The PDK used here is IHP SG13G2 with a modified .lib file: the timing, capacitance and power values were changed, while the .lef, .gds and wire RC files are unchanged. All results below are for the modified .lib, and differ from what the original PDK gives.

===== src/rtl/down_counter_mux.sv =====
// Two-digit down counter with runtime hex/BCD mode, synchronous load, wrap/hold at
// zero, a prescaled step rate and a registered terminal-count pulse.
module down_counter_mux #(
  parameter int unsigned TICK_DIV = 1,
  parameter int unsigned TICK_W   = 27
) (
  input  logic       dcm_clk,
  input  logic       dcm_rst,
  input  logic       dcm_en,
  input  logic       dcm_sel,
  input  logic       dcm_load,
  input  logic [7:0] dcm_load_val,
  input  logic       dcm_wrap,
  output logic [7:0] dcm_out,
  output logic       dcm_zero,
  output logic       dcm_tc
);

  localparam logic [TICK_W-1:0] PRESC_LAST = TICK_W'(TICK_DIV - 1);

  logic [7:0]        out_q, out_d;
  logic              zero_q;
  logic              tc_q, tc_d;
  logic [TICK_W-1:0] presc_q, presc_d;
  logic              sel_q;
  logic              init_q;
  logic              mode_chg;
  logic              step;

  function automatic logic [3:0] clamp_digit(input logic [3:0] d);
    return (d > 4'd9) ? 4'd9 : d;
  endfunction

  function automatic logic [7:0] mode_max(input logic bcd);
    return bcd ? 8'h99 : 8'hFF;
  endfunction

  // Caller guarantees v != 0; out-of-range digits are pinned to 9 before the borrow.
  function automatic logic [7:0] bcd_dec(input logic [7:0] v);
    logic [3:0] hi;
    logic [3:0] lo;
    hi = clamp_digit(v[7:4]);
    lo = clamp_digit(v[3:0]);
    if (lo != 4'd0) return {hi, lo - 4'd1};
    else            return {hi - 4'd1, 4'd9};
  endfunction

  // sel_q cannot capture dcm_sel asynchronously, so the first edge after reset
  // release is never treated as a mode change; this makes sel_q track the
  // select value present at release.
  assign mode_chg = init_q && (dcm_sel != sel_q);
  assign step     = dcm_en && (presc_q == PRESC_LAST);

  always_comb begin
    out_d   = out_q;
    presc_d = presc_q;
    tc_d    = 1'b0;
    if (dcm_load) begin
      out_d   = dcm_sel ? {clamp_digit(dcm_load_val[7:4]), clamp_digit(dcm_load_val[3:0])}
                        : dcm_load_val;
      presc_d = '0;
    end else if (mode_chg) begin
      out_d   = mode_max(dcm_sel);
      presc_d = '0;
    end else if (step) begin
      presc_d = '0;
      if (out_q == 8'h00) begin
        out_d = dcm_wrap ? mode_max(dcm_sel) : 8'h00;
      end else begin
        out_d = dcm_sel ? bcd_dec(out_q) : out_q - 8'h01;
        tc_d  = (out_d == 8'h00);
      end
    end else if (dcm_en) begin
      presc_d = presc_q + 1'b1;
    end
  end

  always_ff @(posedge dcm_clk or negedge dcm_rst) begin
    if (!dcm_rst) begin
      out_q   <= '0;
      zero_q  <= 1'b1;
      tc_q    <= 1'b0;
      presc_q <= '0;
      sel_q   <= 1'b0;
      init_q  <= 1'b0;
    end else begin
      out_q   <= out_d;
      zero_q  <= (out_d == 8'h00);
      tc_q    <= tc_d;
      presc_q <= presc_d;
      sel_q   <= dcm_sel;
      init_q  <= 1'b1;
    end
  end

  assign dcm_out  = out_q;
  assign dcm_zero = zero_q;
  assign dcm_tc   = tc_q;

endmodule

===== config.mk =====
export PLATFORM = ihp-sg13g2
export DESIGN_NAME = down_counter_mux
export DESIGN_NICKNAME = d
export VERILOG_FILES = /design/src/rtl/down_counter_mux.sv
export SDC_FILE = /design/constraint.sdc
export NUM_CORES = 1
export LEC_CHECK = 0
export ABC_AREA = 0
export BUFFER_PORTS_ARGS = -buffer_cell sg13g2_buf_2
export CORE_MARGIN = 25
export CORE_UTILIZATION = 59
export DETAILED_ROUTE_END_ITERATION = 16
export HOLD_SLACK_MARGIN = 0.1
export LIB_FILES = /design/modified/sg13g2_stdcell_typ_1p20V_25C.lib
export PLACE_DENSITY = 0.91
export SYNTH_ARGS = -nofsm -noshare
export SYNTH_HDL_FRONTEND = slang
export SYNTH_SLANG_ARGS = --single-unit

===== constraint.sdc =====
create_clock -name dcm_clk -period 1.55 [get_ports dcm_clk]
set_input_delay 0.31 -clock dcm_clk [delete_from_list [all_inputs] [get_ports dcm_clk]]
set_output_delay 0.31 -clock dcm_clk [all_outputs]
set_load 0.03 [all_outputs]

===== ihp-sg13g2_excerpts/config.mk =====
# From ihp-sg13g2/config.mk (excerpt)
# A value set with ?= is a default, which the design's own settings replace.
export DONT_USE_CELLS += \
sg13g2_lgcp_1 \
sg13g2_sighold \
sg13g2_slgcp_1 \
sg13g2_dfrbp_2
export IO_PLACER_V ?= Metal2
export IO_PLACER_H ?= Metal3
export CORE_MARGIN ?= 17.5
export PLACE_DENSITY ?= 0.65
export MIN_ROUTING_LAYER    ?= Metal2
export MAX_ROUTING_LAYER    ?= Metal5

===== ihp-sg13g2_excerpts/tech.lef =====
# From ihp-sg13g2/lef/sg13g2_tech.lef (excerpt)
LAYER Metal2
  TYPE ROUTING ;
  DIRECTION VERTICAL ;
  PITCH 0.48 ;
  WIDTH 0.20 ;
END Metal2
LAYER Metal3
  TYPE ROUTING ;
  DIRECTION HORIZONTAL ;
  PITCH 0.42 ;
  WIDTH 0.20 ;
END Metal3
LAYER Metal4
  TYPE ROUTING ;
  DIRECTION VERTICAL ;
  PITCH 0.48 ;
  WIDTH 0.20 ;
END Metal4
LAYER Metal5
  TYPE ROUTING ;
  DIRECTION HORIZONTAL ;
  PITCH 0.42 ;
  WIDTH 0.20 ;
END Metal5
# From ihp-sg13g2/lef/sg13g2_stdcell.lef (excerpt)
SITE CoreSite
  CLASS CORE ;
  SIZE 0.48 BY 3.78 ;
END CoreSite

===== ihp-sg13g2_excerpts/setRC.tcl =====
# From ihp-sg13g2/setRC.tcl (excerpt)
# kohm/um and pF/um, for estimates until the routed wires are extracted.
set_layer_rc -layer Metal2 -resistance 2.53519E-03 -capacitance 1.69121E-04
set_layer_rc -layer Metal3 -resistance 1.54329E-03 -capacitance 1.82832E-04
set_layer_rc -layer Metal4 -resistance 6.31424E-04 -capacitance 1.66454E-04
set_layer_rc -layer Metal5 -resistance 6.84051E-04 -capacitance 8.57431E-05
set_wire_rc -signal -resistance 2.07259E-03 -capacitance 1.73072E-04
set_wire_rc -clock -resistance 2.48603E-03 -capacitance 1.44812E-04

===== ihp-sg13g2_excerpts/modified/cells.lib =====
/* modified .lib (not the original values) */
/* An excerpt, not the whole library; the values are the modified ones that the flow read. It holds,
   for a selection of cell families, the type with the most instances after synthesis of the first
   run. It also covers part of the worst setup path after layout of the first run. Delay tables are
   given for some arcs of that path, cut to the rows and columns near its slews and loads. Of an
   arc's conditions, only those that set its delay on the path are kept. Further tables are
   examples, with their first few index points only. Everything else is left out. */
/* /design/modified/sg13g2_stdcell_typ_1p20V_25C.lib (modified) */
library (sg13g2_stdcell_typ_1p20V_25C) {
  delay_model : table_lookup;
  capacitive_load_unit (1,pf);
  leakage_power_unit : "1pW";
  time_unit : "1ns";
  voltage_unit : "1V";
  input_threshold_pct_fall : 50;
  input_threshold_pct_rise : 50;
  nom_voltage : 1.2;
  output_threshold_pct_fall : 50;
  output_threshold_pct_rise : 50;
  slew_lower_threshold_pct_fall : 20;
  slew_lower_threshold_pct_rise : 20;
  slew_upper_threshold_pct_fall : 80;
  slew_upper_threshold_pct_rise : 80;
  power_lut_template (POWER_7x7ds1) {
    variable_1 : input_transition_time;
    variable_2 : total_output_net_capacitance;
  }
  lu_table_template (TIMING_DELAY_7x7ds1) {
    variable_1 : input_net_transition;
    variable_2 : total_output_net_capacitance;
  }
  power_lut_template (passive_POWER_7x1ds1) {
    variable_1 : input_transition_time;
  }
  cell (sg13g2_a21oi_1) {
    area : 9.072;
    cell_leakage_power : 143.096;
    pin (Y) {
      direction : "output";
      function : "!((A1*A2)+B1)";
      timing () {
        related_pin : "A2";
        timing_sense : negative_unate;
        timing_type : combinational;
        cell_rise (TIMING_DELAY_7x7ds1) {
          index_1 ("0.0186, 0.0966, 0.174");
          index_2 ("0.001, 0.0234");
          values ( \
            "0.0620884, 0.21069", \
            "0.0939307, 0.24819", \
            "0.113154, 0.279648" \
          );
        }
      }
    }
    pin (A1) {
      direction : "input";
      capacitance : 0.00226044;
    }
    pin (A2) {
      direction : "input";
      capacitance : 0.00228712;
    }
    pin (B1) {
      direction : "input";
      capacitance : 0.00215872;
    }
  }
  cell (sg13g2_and2_1) {
    area : 9.072;
    cell_leakage_power : 162.38;
    pin (X) {
      direction : "output";
      function : "(A*B)";
    }
    pin (A) {
      direction : "input";
      capacitance : 0.00175437;
    }
    pin (B) {
      direction : "input";
      capacitance : 0.00174992;
    }
  }
  cell (sg13g2_and3_1) {
    area : 12.7008;
    pin (X) {
      direction : "output";
      function : "(A*B*C)";
      timing () {
        related_pin : "C";
        timing_sense : positive_unate;
        timing_type : combinational;
        cell_rise (TIMING_DELAY_7x7ds1) {
          index_1 ("0.0186, 0.0966, 0.174");
          index_2 ("0.001, 0.0234");
          values ( \
            "0.0988474, 0.171191", \
            "0.12672, 0.199691", \
            "0.146668, 0.221038" \
          );
        }
      }
    }
    pin (A) {
      direction : "input";
      capacitance : 0.00174965;
    }
    pin (B) {
      direction : "input";
      capacitance : 0.00173494;
    }
    pin (C) {
      direction : "input";
      capacitance : 0.00174051;
    }
  }
  cell (sg13g2_and4_1) {
    area : 14.5152;
    pin (X) {
      direction : "output";
      function : "(A*B*C*D)";
      timing () {
        related_pin : "B";
        timing_sense : positive_unate;
        timing_type : combinational;
        cell_rise (TIMING_DELAY_7x7ds1) {
          index_1 ("0.0186, 0.0966");
          index_2 ("0.001, 0.0234, 0.039");
          values ( \
            "0.12248, 0.202365, 0.245532", \
            "0.150764, 0.230923, 0.274544" \
          );
        }
      }
    }
    pin (A) {
      direction : "input";
      capacitance : 0.00163514;
    }
    pin (B) {
      direction : "input";
      capacitance : 0.0017221;
    }
    pin (C) {
      direction : "input";
      capacitance : 0.00171892;
    }
    pin (D) {
      direction : "input";
      capacitance : 0.00172441;
    }
  }
  cell (sg13g2_buf_1) {
    area : 7.2576;
    cell_leakage_power : 89.3568;
    pin (X) {
      direction : "output";
      function : "A";
      timing () {
        related_pin : "A";
        timing_sense : positive_unate;
        timing_type : combinational;
        cell_rise (TIMING_DELAY_7x7ds1) {
          index_1 ("0.0186, 0.0966");
          index_2 ("0.001, 0.0234");
          values ( \
            "0.0362817, 0.08418", \
            "0.0605712, 0.108936" \
          );
        }
      }
    }
    pin (A) {
      direction : "input";
      capacitance : 0.00199178;
    }
  }
  cell (sg13g2_dfrbpq_1) {
    area : 48.9888;
    cell_leakage_power : 377.782;
    pin (Q) {
      direction : "output";
      function : "IQ";
      timing () {
        related_pin : "CLK";
        timing_sense : non_unate;
        timing_type : rising_edge;
        cell_fall (TIMING_DELAY_7x7ds1) {
          index_1 ("0.0186, 0.0966");
          index_2 ("0.001, 0.0234, 0.039");
          values ( \
            "0.0987424, 0.133836, 0.155988", \
            "0.122812, 0.157986, 0.180226" \
          );
        }
      }
    }
    pin (CLK) {
      direction : "input";
      capacitance : 0.00296356;
      internal_power () {
        rise_power (passive_POWER_7x1ds1) {
          index_1 ("0.0186, 0.0966");
          values ( \
            "0.0108259, 0.0104473" \
          );
        }
      }
    }
    pin (D) {
      direction : "input";
      capacitance : 0.00151899;
    }
    pin (RESET_B) {
      direction : "input";
      capacitance : 0.00544273;
    }
    ff (IQ,IQN) {
      clear : "RESET_B'";
      clocked_on : "CLK";
      next_state : "D";
    }
  }
  cell (sg13g2_inv_1) {
    area : 5.4432;
    cell_leakage_power : 49.1425;
    pin (Y) {
      direction : "output";
      function : "!(A)";
      timing () {
        related_pin : "A";
        timing_sense : negative_unate;
        timing_type : combinational;
        cell_rise (TIMING_DELAY_7x7ds1) {
          index_1 ("0.0186, 0.0966, 0.174");
          index_2 ("0.001, 0.0234, 0.039");
          values ( \
            "0.020976, 0.0865948, 0.1307", \
            "0.0406301, 0.129927, 0.175789", \
            "0.0504485, 0.164251, 0.215462" \
          );
        }
      }
    }
    pin (A) {
      direction : "input";
      capacitance : 0.00237998;
    }
  }
  cell (sg13g2_mux2_2) {
    area : 19.9584;
    cell_leakage_power : 321.664;
    pin (X) {
      direction : "output";
      function : "(!S*A0)+(S*A1)";
      timing () {
        related_pin : "S";
        timing_sense : negative_unate;
        timing_type : combinational;
        when : "(A0 * !A1)";
        cell_fall (TIMING_DELAY_7x7ds1) {
          index_1 ("0.0186, 0.0966");
          index_2 ("0.001, 0.0468");
          values ( \
            "0.15836, 0.236168", \
            "0.191384, 0.269441" \
          );
        }
      }
    }
    pin (A0) {
      direction : "input";
      capacitance : 0.00268892;
    }
    pin (A1) {
      direction : "input";
      capacitance : 0.00278901;
    }
    pin (S) {
      direction : "input";
      capacitance : 0.00489091;
    }
  }
  cell (sg13g2_nand2_1) {
    area : 7.2576;
    cell_leakage_power : 88.5577;
    pin (Y) {
      direction : "output";
      function : "!(A*B)";
    }
    pin (A) {
      direction : "input";
      capacitance : 0.00236646;
    }
    pin (B) {
      direction : "input";
      capacitance : 0.00244206;
    }
  }
  cell (sg13g2_nand4_1) {
    area : 10.8864;
    pin (Y) {
      direction : "output";
      function : "!(A*B*C*D)";
      timing () {
        related_pin : "A";
        timing_sense : negative_unate;
        timing_type : combinational;
        cell_fall (TIMING_DELAY_7x7ds1) {
          index_1 ("0.0186, 0.0966, 0.174");
          index_2 ("0.001, 0.0234");
          values ( \
            "0.0417138, 0.172433", \
            "0.0607972, 0.196736", \
            "0.0742432, 0.221004" \
          );
        }
      }
    }
    pin (A) {
      direction : "input";
      capacitance : 0.00235424;
    }
    pin (B) {
      direction : "input";
      capacitance : 0.00246848;
    }
    pin (C) {
      direction : "input";
      capacitance : 0.00248384;
    }
    pin (D) {
      direction : "input";
      capacitance : 0.00245946;
    }
  }
  cell (sg13g2_nor2_1) {
    area : 7.2576;
    cell_leakage_power : 98.679;
    pin (Y) {
      direction : "output";
      function : "!(A+B)";
      internal_power () {
        related_pin : "B";
        rise_power (POWER_7x7ds1) {
          index_1 ("0.0186, 0.0966, 0.174");
          index_2 ("0.001, 0.0234");
          values ( \
            "0.0025335, 0.00300736", \
            "0.00243888, 0.00272008", \
            "0.00261365, 0.00269499" \
          );
        }
      }
    }
    pin (A) {
      direction : "input";
      capacitance : 0.00310149;
    }
    pin (B) {
      direction : "input";
      capacitance : 0.00297744;
    }
  }
  cell (sg13g2_nor4_1) {
    area : 10.8864;
    pin (Y) {
      direction : "output";
      function : "!(A+B+C+D)";
      timing () {
        related_pin : "A";
        timing_sense : negative_unate;
        timing_type : combinational;
        cell_rise (TIMING_DELAY_7x7ds1) {
          index_1 ("0.0186, 0.0966");
          index_2 ("0.001, 0.0234");
          values ( \
            "0.130933, 0.43234", \
            "0.159512, 0.4618" \
          );
        }
      }
    }
    pin (A) {
      direction : "input";
      capacitance : 0.00304648;
    }
    pin (B) {
      direction : "input";
      capacitance : 0.00306306;
    }
    pin (C) {
      direction : "input";
      capacitance : 0.00303178;
    }
    pin (D) {
      direction : "input";
      capacitance : 0.00288924;
    }
  }
  cell (sg13g2_o21ai_1) {
    area : 9.072;
    cell_leakage_power : 101.312;
    pin (Y) {
      direction : "output";
      function : "!((A1+A2)*B1)";
      timing () {
        related_pin : "A1";
        timing_sense : negative_unate;
        timing_type : combinational;
        cell_rise (TIMING_DELAY_7x7ds1) {
          index_1 ("0.0186, 0.0966, 0.174");
          index_2 ("0.001, 0.0234");
          values ( \
            "0.0534732, 0.178902", \
            "0.0762786, 0.204826", \
            "0.0911072, 0.227012" \
          );
        }
      }
    }
    pin (A1) {
      direction : "input";
      capacitance : 0.00249495;
    }
    pin (A2) {
      direction : "input";
      capacitance : 0.00247204;
    }
    pin (B1) {
      direction : "input";
      capacitance : 0.00237513;
    }
  }
  cell (sg13g2_or4_1) {
    area : 14.5152;
    cell_leakage_power : 158.86;
    pin (X) {
      direction : "output";
      function : "(A+B+C+D)";
      timing () {
        related_pin : "A";
        timing_sense : positive_unate;
        timing_type : combinational;
        cell_rise (TIMING_DELAY_7x7ds1) {
          index_1 ("0.0186, 0.0966, 0.174");
          index_2 ("0.001, 0.0234");
          values ( \
            "0.06755, 0.137191", \
            "0.11063, 0.180118", \
            "0.140399, 0.211122" \
          );
        }
      }
    }
    pin (A) {
      direction : "input";
      capacitance : 0.00263961;
    }
    pin (B) {
      direction : "input";
      capacitance : 0.00254709;
    }
    pin (C) {
      direction : "input";
      capacitance : 0.00251368;
    }
    pin (D) {
      direction : "input";
      capacitance : 0.00242994;
    }
  }
  cell (sg13g2_tiehi) {
    area : 7.2576;
    cell_leakage_power : 67.9373;
    pin (L_HI) {
      direction : "output";
      function : "1";
    }
  }
  cell (sg13g2_xor2_1) {
    area : 14.5152;
    cell_leakage_power : 114.587;
    pin (X) {
      direction : "output";
      function : "(A^B)";
      timing () {
        related_pin : "A";
        timing_sense : non_unate;
        timing_type : combinational;
        cell_rise (TIMING_DELAY_7x7ds1) {
          index_1 ("0.0186, 0.0966, 0.174");
          index_2 ("0.001, 0.0234");
          values ( \
            "0.0452192, 0.146814", \
            "0.0672515, 0.172301", \
            "0.0807345, 0.193755" \
          );
        }
      }
      internal_power () {
        related_pin : "B";
        rise_power (POWER_7x7ds1) {
          index_1 ("0.0186, 0.0966, 0.174");
          index_2 ("0.001, 0.0234, 0.039");
          values ( \
            "0.00660518, 0.00621598, 0.00601477", \
            "0.00595742, 0.00590582, 0.00577582", \
            "0.00581274, 0.00583243, 0.00573702" \
          );
        }
      }
    }
    pin (A) {
      direction : "input";
      capacitance : 0.00586018;
    }
    pin (B) {
      direction : "input";
      capacitance : 0.00523832;
    }
  }
}

(results with the modified .lib)
# Use of the excerpt's cells after synthesis of the first run
[synth_cells_by_type]
columns = ["cell", "count", "total_area_um2"]
rows = [
  ["nor2_1", 40, 290.3],
  ["dfrbpq_1", 39, 1910.6],
  ["nand2_1", 19, 137.9],
  ["xor2_1", 16, 232.2],
  ["inv_1", 16, 87.1],
  ["a21oi_1", 15, 136.1],
  ["o21ai_1", 15, 136.1],
  ["and2_1", 12, 108.9],
  ["nor4_1", 7, 76.2],
  ["nand4_1", 6, 65.3],
  ["buf_1", 5, 36.3],
  ["and3_1", 3, 38.1],
  ["mux2_2", 2, 39.9],
  ["and4_1", 2, 29.0],
  ["or4_1", 2, 29.0],
  ["tiehi", 1, 7.3],
  ["types not in the excerpt (20)", 65, 771.0],
  ["total", 265, 4131.2],
]

# Worst setup path after layout of the first run, arc by arc
# Extracted parasitics: loads include the wires, and delays are computed at the effective capacitance, not at the whole load.
[layout_path_start]
kind = "register to register"
launch_clock_arrival_ns = 0.1497
[layout_arcs]
columns = ["cell", "arc", "edges", "input_wire_delay_ns", "input_transition_ns", "fanout", "load_cap_pF", "arc_delay_ns"]
rows = [
  ["dfrbpq_1", "CLK->Q", "rise->fall", 0.0000, 0.0300, 3, 0.0199, 0.1316],
  ["nor4_1", "A->Y", "fall->rise", 0.0004, 0.0440, 1, 0.0055, 0.2004],
  ["and3_1", "C->X", "rise->rise", 0.0000, 0.1693, 3, 0.0140, 0.1886],
  ["and3_1", "C->X", "rise->rise", 0.0002, 0.0716, 4, 0.0200, 0.1796],
  ["mux2_2", "S->X", "rise->fall", 0.0002, 0.0946, 1, 0.0037, 0.1951],
  ["a21oi_1", "A2->Y", "fall->rise", 0.0000, 0.0377, 2, 0.0062, 0.1046],
  ["and4_1", "B->X", "rise->rise", 0.0000, 0.0936, 1, 0.0038, 0.1596],
  ["nand4_1", "A->Y", "rise->fall", 0.0000, 0.0400, 1, 0.0021, 0.0532],
]
[layout_path_end]
arrival_time_ns = 1.3633
t_required_ns = 1.6198
setup_slack_ns = 0.2564

(results with the modified .lib)
==> key figures, run 1 <==
Status
  • Outcome: finished, final reports clean

Floorplan
  • Initial core utilization: 0.627
  • Die Height: 134 um
  • Die X: 134 um
  • Core Region: 0.00659 mm2
  • Row count: 21
  • DIE AREA: 0.0179 mm2
  • Io pins: 24
  • Tap cell count: 0

Synth
  • Register bit total from synthesis: 39
  • Synth top area cells: dfrbpq_1 (46%), nor2_1 (7.0%), xor2_1 (5.6%), nand3_1 (4.0%), xnor2_1 (3.5%)
  • Post-synth top flop: dfrbpq_1
  • Post-synth top area share: 0.462
  • Mapped Cells: 265
  • Top cell type by total area after synthesis: dfrbpq_1
  • Yosys warns: 1
  • Seq/Total Area, Yosys: 0.462
  • Mapped Nets: between 200 and 300
  • Mapped Area: 0.00413 mm2
  • Cell variety after synth: 36
  • Avg Inst Size Synth: 15.6 um2

Cells and area
  • Fillers: around 330
  • Design Area, Final: around 0.0045 mm2
  • Non-Filler Instances: roughly 300
  • Area Overhead vs Synth: 9.49%
  • Diode count: 0
  • Multi-input logic area: 0.00203 mm2
  • Share of cells above drive strength 1: 0.143
  • Register area: between 0.0015 and 0.002 mm2
  • Final #Nets: 322

Place
  • Gpl congestion: around 0.50
  • Inst Count DP: 297
  • IO Port Bufs: 23
  • DP Area: 0.00438 mm2
  • Dpl hpwl: 5740 um

Clock tree
  • Clk sinks: 39
  • Clock root cell: buf_4
  • Gates resized, CTS repair: 0
  • Bufs on Longest Clock Path: 2
  • Clock latency on the worst-skew pair: 0.15 ns
  • Setup Buffers After CTS: 0
  • # hold bufs at CTS: 0
  • CTS buffer count: 9
  • CTS tree: done
  • Htree depth: 3
  • Reg clk slew, reported paths: 0.03 ns

Critical path
  • Critical Path RT: 1.62 ns
  • CP endpoint kind: flip-flop
  • CP cell instances: nor4_1 > and3_1 > and3_1 > mux2_2 > a21oi_1 > and4_1 > nand4_1
  • Crit-path max cell delay: 0.20 ns
  • Crit path top cell by count: and3_1
  • Worst Path Arrival: 1.36 ns
  • CP max stage cell: nor4_1
  • WS Path Type: flip-flop to flip-flop
  • CP max FO: 4
  • CP Launch Type: flip-flop

STA
  • # setup viols final: 0
  • Max-fanout violation count: 0
  • RSZ-0062 raised after global routing: false
  • Worst slew margin: 0.894
  • Final hold slack: 0.230 ns
  • Max Freq: 773 MHz
  • Final Hold Fails: 0
  • Slew Viols, Final: 0
  • Worst slew pin tran: between 0.2 and 0.3 ns
  • Setup_tns: 0 ns
  • Worst clock skew: 0.00403 ns
  • Post-layout minimum cycle time: roughly 1.3 ns
  • Fin crit share: 0.835

Power and ir drop
  • VDD IR-drop max: roughly 3.5 mV
  • Cell Pwr Density: 441 mW/mm2
  • Static Leak: 157 nW

Detailed routing
  • Final wirelength: between 7000 and 8000 um
  • Final ANT Viol Nets: 0
  • Initial DRC Count: around 120
  • DRC: 0
  • Vias: about 1,900
  • Wire per inst: 23.4 um
  • Avg Vias per Cell: between 6 and 7
  • First-pass iteration count of the detailed router: 4

Global route
  • Vias in the first global route: 1,966
  • Layer with the highest usage: Metal2
  • All-Layer GR Usage: 0.0572
  • Grt Metal2 use: 0.144
  • Initial antenna violation count: 0
  • Global Route Metal3 Usage: 0.0905
  • Largest net degree at the start of global routing: 9
  • Wire length of the first global-routing pass: roughly 12,000 um
  • Total global routing overflow: 0
  • GR Util Metal4: 0

Run
  • MaxCap Viol Count: 0

Hold path
  • Worst min-delay path class: flip-flop to flip-flop
[power by group]
part | total, mW | internal (mW) | switching, mW
sequential | 1.39 | 1.36 | 0.0328
clock | 0.394 | 0.180 | 0.214
combinational | 0.210 | 0.0766 | 0.133
total | 2.00 | 1.62 | 0.380
[synth_stat cells (2+ instances only)]
library cell	instances
nand3_1	18
nand4_1	6
mux2_2	2
nor4_2	4
dfrbpq_1	39
nor4_1	7
xnor2_1	10
and3_1	3
or4_1	2
nand3b_1	2
o21ai_1	15
a221oi_1	2
nor2_1	40
xor2_1	16
a22oi_1	4
and2_1	12
buf_2	2
nand2b_1	3
nor3_1	8
nand2_1	19
or2_1	2
a21oi_1	15
inv_1	16
and4_1	2
buf_1	5
[cell families (layout without fill, tap and decap cells)]
kind of cell | count (synthesis) | after routing | synth area share
flip-flops | 39 | 39 | 0.462
AND/OR/NAND/NOR | 134 | 134 | 0.301
XOR/XNOR | 26 | 26 | 0.0914
other | 1 | 1 | 0.00176
buffers and inverters | 25 | 67 | 0.0435
multiplexers | 2 | 2 | 0.00966
AO/OA/AOI/OAI | 38 | 38 | 0.0900
[through the flow]
step | utilization | power, mW | setup slack, ns
floorplan | - | 1.53 | 0.319
global placement | 0.664 | 1.61 | 0.205
detailed placement | 0.664 | 1.61 | 0.157
CTS | 0.686 | 2.00 | 0.272
global route | 0.686 | 2.07 | 0.174
finish | 0.686 | 2.00 | 0.256
[cells in the final DEF, fill, tap and decap left out, drive strengths merged]
master / count
nor3: 9
nand3b: 2
tiehi: 1
a22oi: 4
nor4: 11
nand2: 19
and3: 3
or2: 2
nand4: 6
a21oi: 16
a21o: 1
nor2b: 2
inv: 16
nand2b: 4
a221oi: 2
nand3: 18
or4: 2
buf: 51
xor2: 16
o21ai: 15
and4: 2
or3: 1
dfrbpq: 39
and2: 12
xnor2: 10
nor2: 41
mux2: 2
[registers in the layout (all words and copies together), names as in the netlist]
register	flops
dcm_tc	1
presc_q	27
sel_q	1
init_q	1
dcm_zero	1
dcm_out	8
[worst max-delay path: cells and delay by family (launching register included)]
family / cells / cell delay, ns
flops: 1 / 0.13
simple gates: 5 / 0.78
compound gates: 1 / 0.10
mux: 1 / 0.20
[metal layers]
metal | vias up | routed length, um | part of all wire
Metal2 | 867 | 3950 | 0.55
Metal1 | 1026 | - | -
Metal4 | 0 | 168 | 0.023
Metal5 | - | 0 | 0
Metal3 | 51 | 3060 | 0.43
[path summary, 6_finish.rpt]
check | end | cells past startpoint | start | slack, ns
max | dcm_zero$_DFF_PN1_ | 7 | presc_q[18]$_DFFE_PN0P_ | 0.26
min | presc_q[12]$_DFFE_PN0P_ | 2 | presc_q[12]$_DFFE_PN0P_ | 0.23
max reg2reg | dcm_zero$_DFF_PN1_ | 7 | presc_q[18]$_DFFE_PN0P_ | 0.26
min reg2reg | presc_q[12]$_DFFE_PN0P_ | 2 | presc_q[12]$_DFFE_PN0P_ | 0.23
max in group asynchronous | presc_q[23]$_DFFE_PN0P_ | 3 | dcm_rst | 0.89
min in group asynchronous | presc_q[2]$_DFFE_PN0P_ | 1 | dcm_rst | 0.33
[layout make-up]
type / instances / share of cell area
tie: 1 / 0.00160
timing repair buffer: 41 / 0.0750
sequential: 39 / 0.422
multi-input combinational: 200 / 0.450
clock buffer: 10 / 0.0321
inverter: 16 / 0.0193
Note: power is estimated with default switching activity, not from simulation.
==> inputs of run 2 (changes only) <==
- clock period: 1.55 -> 1.2 ns (I/O delays scaled with it)
(results with the modified .lib)
==> run 2 against run 1 <==
Against the previous run:
- combinational power rose by 42%
- clock skew barely moved
- sequential share of layout area fell by 2.2 points
- register-to-register slack got worse by 0.25 ns
- sequential cell count did not move
- non-clock buffer count rose by 29
- sequential power rose by 29%
- highest routed layer unchanged
==> key figures, run 2 (same netlist as run 1, synthesis figures left out) <==
Critical path
  • CP Launch Type: flip-flop
  • CP max FO: 3 (-1)
  • Critical path buffers and inverters: 0 (unchanged)
  • Critical Path RT: 1.27 ns (-0.35 ns)
  • CP endpoint kind: flip-flop
  • CP cell instances: nor4_2 > and3_1 > and3_2 > mux2_2 > a21oi_2 > and4_1 > nand4_1
  • CP max stage cell: nor4_2
  • WS Path Type: flip-flop to flip-flop
  • Worst Path Arrival: 1.26 ns (-0.10 ns)
  • Crit-path max cell delay: 0.21 ns (about the same)
  • Crit path max-delay family: simple AND/OR/NAND/NOR gates

Clock tree
  • Bufs on Longest Clock Path: 2 (unchanged)
  • CTS tree: done
  • Reg clk slew, reported paths: 0.03 ns (about the same)
  • Clk sinks: 39 (unchanged)
  • CTS buffer count: 9 (unchanged)
  • Clock latency on the worst-skew pair: 0.15 ns (about the same)
  • # hold bufs at CTS: 0 (unchanged)
  • Htree depth: 3 (unchanged)
  • Clock root cell: buf_4

Floorplan
  • Die X: 134 um (unchanged)
  • Row count: 21 (unchanged)
  • Initial core utilization: 0.627 (unchanged)
  • Tap cell count: 0 (unchanged)
  • Die Height: 134 um (unchanged)
  • Core Region: 0.00659 mm2 (unchanged)
  • DIE AREA: 0.0179 mm2 (unchanged)
  • Io pins: 24 (unchanged)

STA
  • # setup viols final: 0 (unchanged)
  • Setup ws final: 0.0110 ns (-0.245 ns)
  • Worst slew pin tran: 0.198 ns (-0.0674 ns)
  • Worst clock skew: 0.00366 ns (-0.000373 ns)
  • Max-fanout violation count: 0 (unchanged)
  • RSZ-0062 raised after global routing: true
  • Setup_tns: 0 ns (unchanged)
  • Post-layout minimum cycle time: 1.19 ns (-0.105 ns)
  • Fin crit share: 0.991 (+0.156)
  • Max Freq: 841 MHz (+8.8%)
  • Worst slew margin: 0.921 (+0.0269)
  • Final Hold Fails: 0 (unchanged)
  • Slew Viols, Final: 0 (unchanged)

Global route
  • All-Layer GR Usage: 0.0656 (+0.00836)
  • Initial antenna violation count: 0 (unchanged)
  • Total global routing overflow: 0 (unchanged)
  • Vias in the first global route: 2,178 (+11%)
  • Largest net degree at the start of global routing: 9 (unchanged)
  • Wire length of the first global-routing pass: 13,200 um (+13%)

Cells and area
  • Design Area, Final: 0.00477 mm2 (+5.4%)
  • Commonest non-fill, non-tap cell in the layout: buf_1
  • Multi-input logic area: 0.00206 mm2 (+1.3%)
  • Area Overhead vs Synth: 15.4%
  • Fillers: 322 (-3.3%)
  • Register with the most flip-flops: presc_q
  • Final #Nets: 351 (+9.0%)
  • Register area: 0.00191 mm2 (unchanged)
  • Most frequent cells in the layout: buf_1 (43), nor2_1 (40), dfrbpq_1 (39)
  • Number of flip-flops in the largest register: 27 (unchanged)
  • Non-Filler Instances: 336 (+9.4%)
  • Share of cells above drive strength 1: 0.155 (+0.0114)
  • Diode count: 0 (unchanged)

Hold path
  • Worst min-delay path class: input port to flip-flop

Place
  • Gpl congestion: 0.488 (-2.8%)
  • DP Area: 0.00459 mm2 (+4.8%)
  • Dpl hpwl: 6480 um (+13%)
  • Setup WS pre-CTS: -0.0582 ns (-0.215 ns)
  • IO Port Bufs: 23 (unchanged)
  • Inst Count DP: 325 (+9.4%)

Power and ir drop
  • Clk pwr share: 0.200 (+0.003)
  • Reg power frac: 0.686 (-0.012)
  • P_int: 2.10 mW (+30%)
  • Combinational fraction of design power: 0.114 (+0.009)
  • Static Leak: 144 nW (-8.7%)
  • VDD IR-drop max: 6.65 mV (+92%)
  • Net Switching: 0.515 mW (+36%)
  • Sw Share: 0.197 (+0.00673)
  • Cell Pwr Density: 548 mW/mm2 (+24%)
  • Total power: 2.61 mW (+31%)

Detailed routing
  • First-pass iteration count of the detailed router: 4 (unchanged)
  • Vias: 2,118 (+9.0%)
  • Initial DRC Count: 156 (+33%)
  • Final ANT Viol Nets: 0 (unchanged)
  • DRC: 0 (unchanged)
  • Wire per inst: 24.1 um (+3.1%)
  • Final wirelength: 8100 um (+13%)
  • Avg Vias per Cell: 6.30 (-0.45%)

Run
  • MaxCap Viol Count: 0 (unchanged)

Status
  • Outcome: finished, final reports clean
[run 2: cell types whose count changed in the layout (fill, tap and decap cells not counted), sizes merged]
cell  previous run  this run
buf             51        80
[run 2: worst paths after layout]
path	depth (start not counted)	startpoint	slack, ns	to
worst max register to register	7	presc_q[19]$_DFFE_PN0P_	0.01	dcm_zero$_DFF_PN1_
worst max-delay path	7	presc_q[19]$_DFFE_PN0P_	0.01	dcm_zero$_DFF_PN1_
worst min-delay path	1	dcm_sel	0.19	sel_q$_DFF_PN0_
max in group asynchronous	3	dcm_rst	0.64	presc_q[20]$_DFFE_PN0P_
min in group asynchronous	1	dcm_rst	0.24	presc_q[1]$_DFFE_PN0P_
worst min register to register	2	init_q$_DFF_PN0_	0.23	dcm_out[1]$_DFF_PN0_
[run 2: metal layers]
metal,global-route usage,wire length [um],vias up
Metal1,-,-,1082
Metal2,0.171,4320,975
Metal3,0.0997,3440,61
Metal4,0,337,0
Metal5,0,0,-
[run 2: power groups by stage]
stage | registers [mW] | logic, mW | clock network, mW
2_1_floorplan | 1.83 | 0.144 | 0
3_3_place_gp | 1.80 | 0.284 | 0
3_5_place_dp | 1.81 | 0.292 | 0
4_1_cts | 1.79 | 0.295 | 0.532
5_1_grt | 1.80 | 0.331 | 0.586
6_report | 1.79 | 0.298 | 0.523
[run 2: layout make-up]
type,instances,area share
Inverter,16,0.0183
Timing Repair Buffer,70,0.117
Sequential cell,39,0.401
Tie cell,1,0.00152
Clock buffer,10,0.0304
Multi-Input combinational cell,200,0.432
[run 2: timing repair]
item                       CTS  global route
pin swaps                    0             3
setup buffers                0             1
gates resized for setup      4             1
setup endpoints to repair    1             4
[run 2: through the flow]
step	hold slack (ns)	utilization
after floorplan	0.189	-
after global placement	0.217	0.696
after detailed placement	0.228	0.696
after CTS	0.180	0.722
after global routing	0.172	0.723
final	0.186	0.723
==> inputs of run 3 (changes only) <==
- BUFFER_PORTS_ARGS: -buffer_cell sg13g2_buf_2 -> unset
- CORE_MARGIN: 25 -> 20
- CORE_UTILIZATION: 59 -> 62
- DONT_BUFFER_PORTS: unset -> 1
- PLACE_DENSITY: 0.91 -> 0.9
(results with the modified .lib)
==> run 3 against run 2 <==
Against the previous run:
- the flow now finishes with violations (setup timing)
- critical path type unchanged
- clock power about the same
- global-route usage rose by 1.0 points
- die area decreased by 17%
- register-to-register slack worse by 0.02 ns
- hold slack worse by 0.033 ns
- setup slack worse by 0.021 ns
- largest cell class unchanged
==> key figures, run 3 (same netlist as run 1, synthesis figures left out) <==
Status
  • Outcome: complete, but fails checks
  • Failing checks: setup timing

Global route
  • Total global routing overflow: 0 (unchanged)
  • Wire length of the first global-routing pass: 12,200 um (-7.5%)
  • Largest net degree at the start of global routing: 40 (+31)
  • All-Layer GR Usage: 0.0755 (+0.00997)
  • Initial antenna violation count: 0 (unchanged)
  • Vias in the first global route: 1,976 (-9.3%)

Cells and area
  • Share of cells above drive strength 1: 0.0927 (-0.0620)
  • Commonest non-fill, non-tap cell in the layout: nor2_1
  • Fillers: 261 (-19%)
  • Multi-input logic area: 0.00208 mm2 (+0.88%)
  • Area Overhead vs Synth: 9.13%
  • Final #Nets: 317 (-9.7%)
  • Non-Filler Instances: 302 (-10%)
  • Most frequent cells in the layout: nor2_1 (40), dfrbpq_1 (39), buf_1 (33)
  • Register with the most flip-flops: presc_q
  • Number of flip-flops in the largest register: 27 (unchanged)
  • Diode count: 0 (unchanged)
  • Design Area, Final: 0.00451 mm2 (-5.4%)
  • Register area: 0.00191 mm2 (unchanged)

Critical path
  • CP endpoint kind: flip-flop
  • Reg2reg start: presc_q[19]$_DFFE_PN0P_
  • FF-to-FF path depth: 8 (+1)
  • Critical Path RT: 1.27 ns (about the same)
  • WS Path Type: flip-flop to flip-flop
  • Worst Path Arrival: 1.28 ns (+0.02 ns)
  • CP Launch Type: flip-flop
  • CP max FO: 7 (+4)
  • FF-to-FF setup slack: -0.01 ns (-0.02 ns)
  • Crit Reg-Reg Endpoint: dcm_zero$_DFF_PN1_

STA
  • Slew Viols, Final: 0 (unchanged)
  • Max-fanout violation count: 0 (unchanged)
  • # setup viols final: 1 (+1)
  • Worst clock skew: 0.00465 ns (+0.000994 ns)
  • Worst slew pin tran: 0.253 ns (+0.0559 ns)
  • Setup_tns: -0.00989 ns (-0.00989 ns)
  • Setup ws final: -0.00989 ns (-0.0209 ns)
  • Fin crit share: 1.01 (+0.0174)
  • Final Hold Fails: 0 (unchanged)
  • Worst slew margin: 0.899 (-0.0223)
  • Max Freq: 827 MHz (-1.7%)
  • Post-layout minimum cycle time: 1.21 ns (+0.0209 ns)
  • RSZ-0062 raised after global routing: true

Floorplan
  • DIE AREA: 0.0148 mm2 (-17%)
  • Die Height: 122 um (-9.0%)
  • Die X: 122 um (-9.0%)
  • Tap cell count: 0 (unchanged)
  • Core Region: 0.00613 mm2 (-7.0%)
  • Initial core utilization: 0.674 (+0.0469)
  • Row count: 20 (-4.8%)
  • Io pins: 24 (unchanged)

Clock tree
  • CTS buffer count: 9 (unchanged)
  • CTS tree: done
  • Clock latency on the worst-skew pair: 0.15 ns (about the same)
  • Clock root cell: buf_4
  • Reg clk slew, reported paths: 0.03 ns (about the same)
  • Bufs on Longest Clock Path: 2 (unchanged)
  • Clk sinks: 39 (unchanged)
  • Htree depth: 3 (unchanged)

Detailed routing
  • Initial DRC Count: 149 (-4.5%)
  • Vias: 2,024 (-4.4%)
  • First-pass iteration count of the detailed router: 4 (unchanged)
  • Metal3 WL: 3280 um (-4.6%)
  • DRC: 0 (unchanged)
  • DR WL Metal4: 383 um (+14%)
  • Avg Vias per Cell: 6.70 (+6.3%)
  • Final ANT Viol Nets: 0 (unchanged)
  • Metal2 WL: 4220 um (-2.4%)
  • Wire per inst: 26.2 um (+8.6%)
  • Final wirelength: 7910 um (-2.4%)

Place
  • DP Area: 0.00427 mm2 (-6.8%)
  • Gpl congestion: 0.489 (+0.25%)
  • Dpl hpwl: 5800 um (-11%)
  • Inst Count DP: 288 (-11%)
  • IO Port Bufs: 0 (-100%)
  • Setup WS pre-CTS: -0.00234 ns (+0.0558 ns)

Power and ir drop
  • Cell Pwr Density: 569 mW/mm2 (+3.8%)
  • VDD IR-drop max: 3.84 mV (-42%)
  • Static Leak: 132 nW (-7.9%)

Hold path
  • Worst min-delay path class: input port to asynchronous set/reset pin

Run
  • MaxCap Viol Count: 0 (unchanged)
[run 3: cell types whose count changed in the layout (fill, tap and decap cells not counted), moves of 2 or more]
cell	change
buf_1	-10
buf_2	-26
nor4_1	-2
nor4_2	+2
[run 3: report_power, final]
group / total (mW) / switching [mW] / internal, mW
registers: 1.79 / 0.0302 / 1.76
logic: 0.253 / 0.163 / 0.0894
clock network: 0.526 / 0.293 / 0.232
[run 3: area by class of cell]
cell class / instances / area share
Multi-Input combinational cell: 200 / 0.461
Sequential cell: 39 / 0.424
Tie cell: 1 / 0.00161
Clock buffer: 10 / 0.0322
Timing Repair Buffer: 36 / 0.0620
Inverter: 16 / 0.0193
[run 3: metal layers]
| layer | vias up | global-route usage | part of all wire |
|---|---|---|---|
| Metal1 | 1011 | - | - |
| Metal5 | - | 0 | 0.0033 |
| Metal2 | 934 | 0.200 | 0.53 |
| Metal3 | 77 | 0.113 | 0.42 |
| Metal4 | 2 | 0 | 0.048 |
[run 3: worst max-delay path, cell delays in order (launching register included)]
cell and delay (ns):
dfrbpq_1 0.11, nor4_1 0.19, and3_1 0.16, and3_1 0.14
buf_4 0.09, mux2_2 0.17, o21ai_1 0.07, and2_1 0.11
nand4_1 0.08
[run 3: how the worst max path moves through the flow]
stage / start / to / slack, ns / cells past startpoint
6_report: presc_q[19]$_DFFE_PN0P_ / dcm_zero$_DFF_PN1_ / -0.01 / 8
5_1_grt: presc_q[3]$_DFFE_PN0P_ / dcm_zero$_DFF_PN1_ / -0.07 / 8
4_1_cts: presc_q[3]$_DFFE_PN0P_ / dcm_zero$_DFF_PN1_ / -0.00009 / 8
3_5_place_dp: presc_q[26]$_DFFE_PN0P_ / dcm_zero$_DFF_PN1_ / -0.002 / 8
3_3_place_gp: presc_q[26]$_DFFE_PN0P_ / dcm_zero$_DFF_PN1_ / 0.04 / 8
2_1_floorplan: presc_q[4]$_DFFE_PN0P_ / dcm_zero$_DFF_PN1_ / 0.03 / 8
[run 3: timing repair]
action                     CTS  global route
setup buffers                0             3
gates resized for setup      1             5
setup endpoints to repair    1             3
pin swaps                    1             4
hold endpoints to repair     0             1
hold buffers                 0             1
[run 3: per-stage QoR]
| step | utilization | total power [mW] | hold WS, ns |
|---|---|---|---|
| floorplan | - | 1.98 | 0.189 |
| global placement | 0.697 | 2.04 | 0.221 |
| detailed placement | 0.697 | 2.04 | 0.219 |
| CTS | 0.722 | 2.57 | 0.105 |
| global route | 0.735 | 2.66 | 0.144 |
| finish | 0.735 | 2.57 | 0.153 |
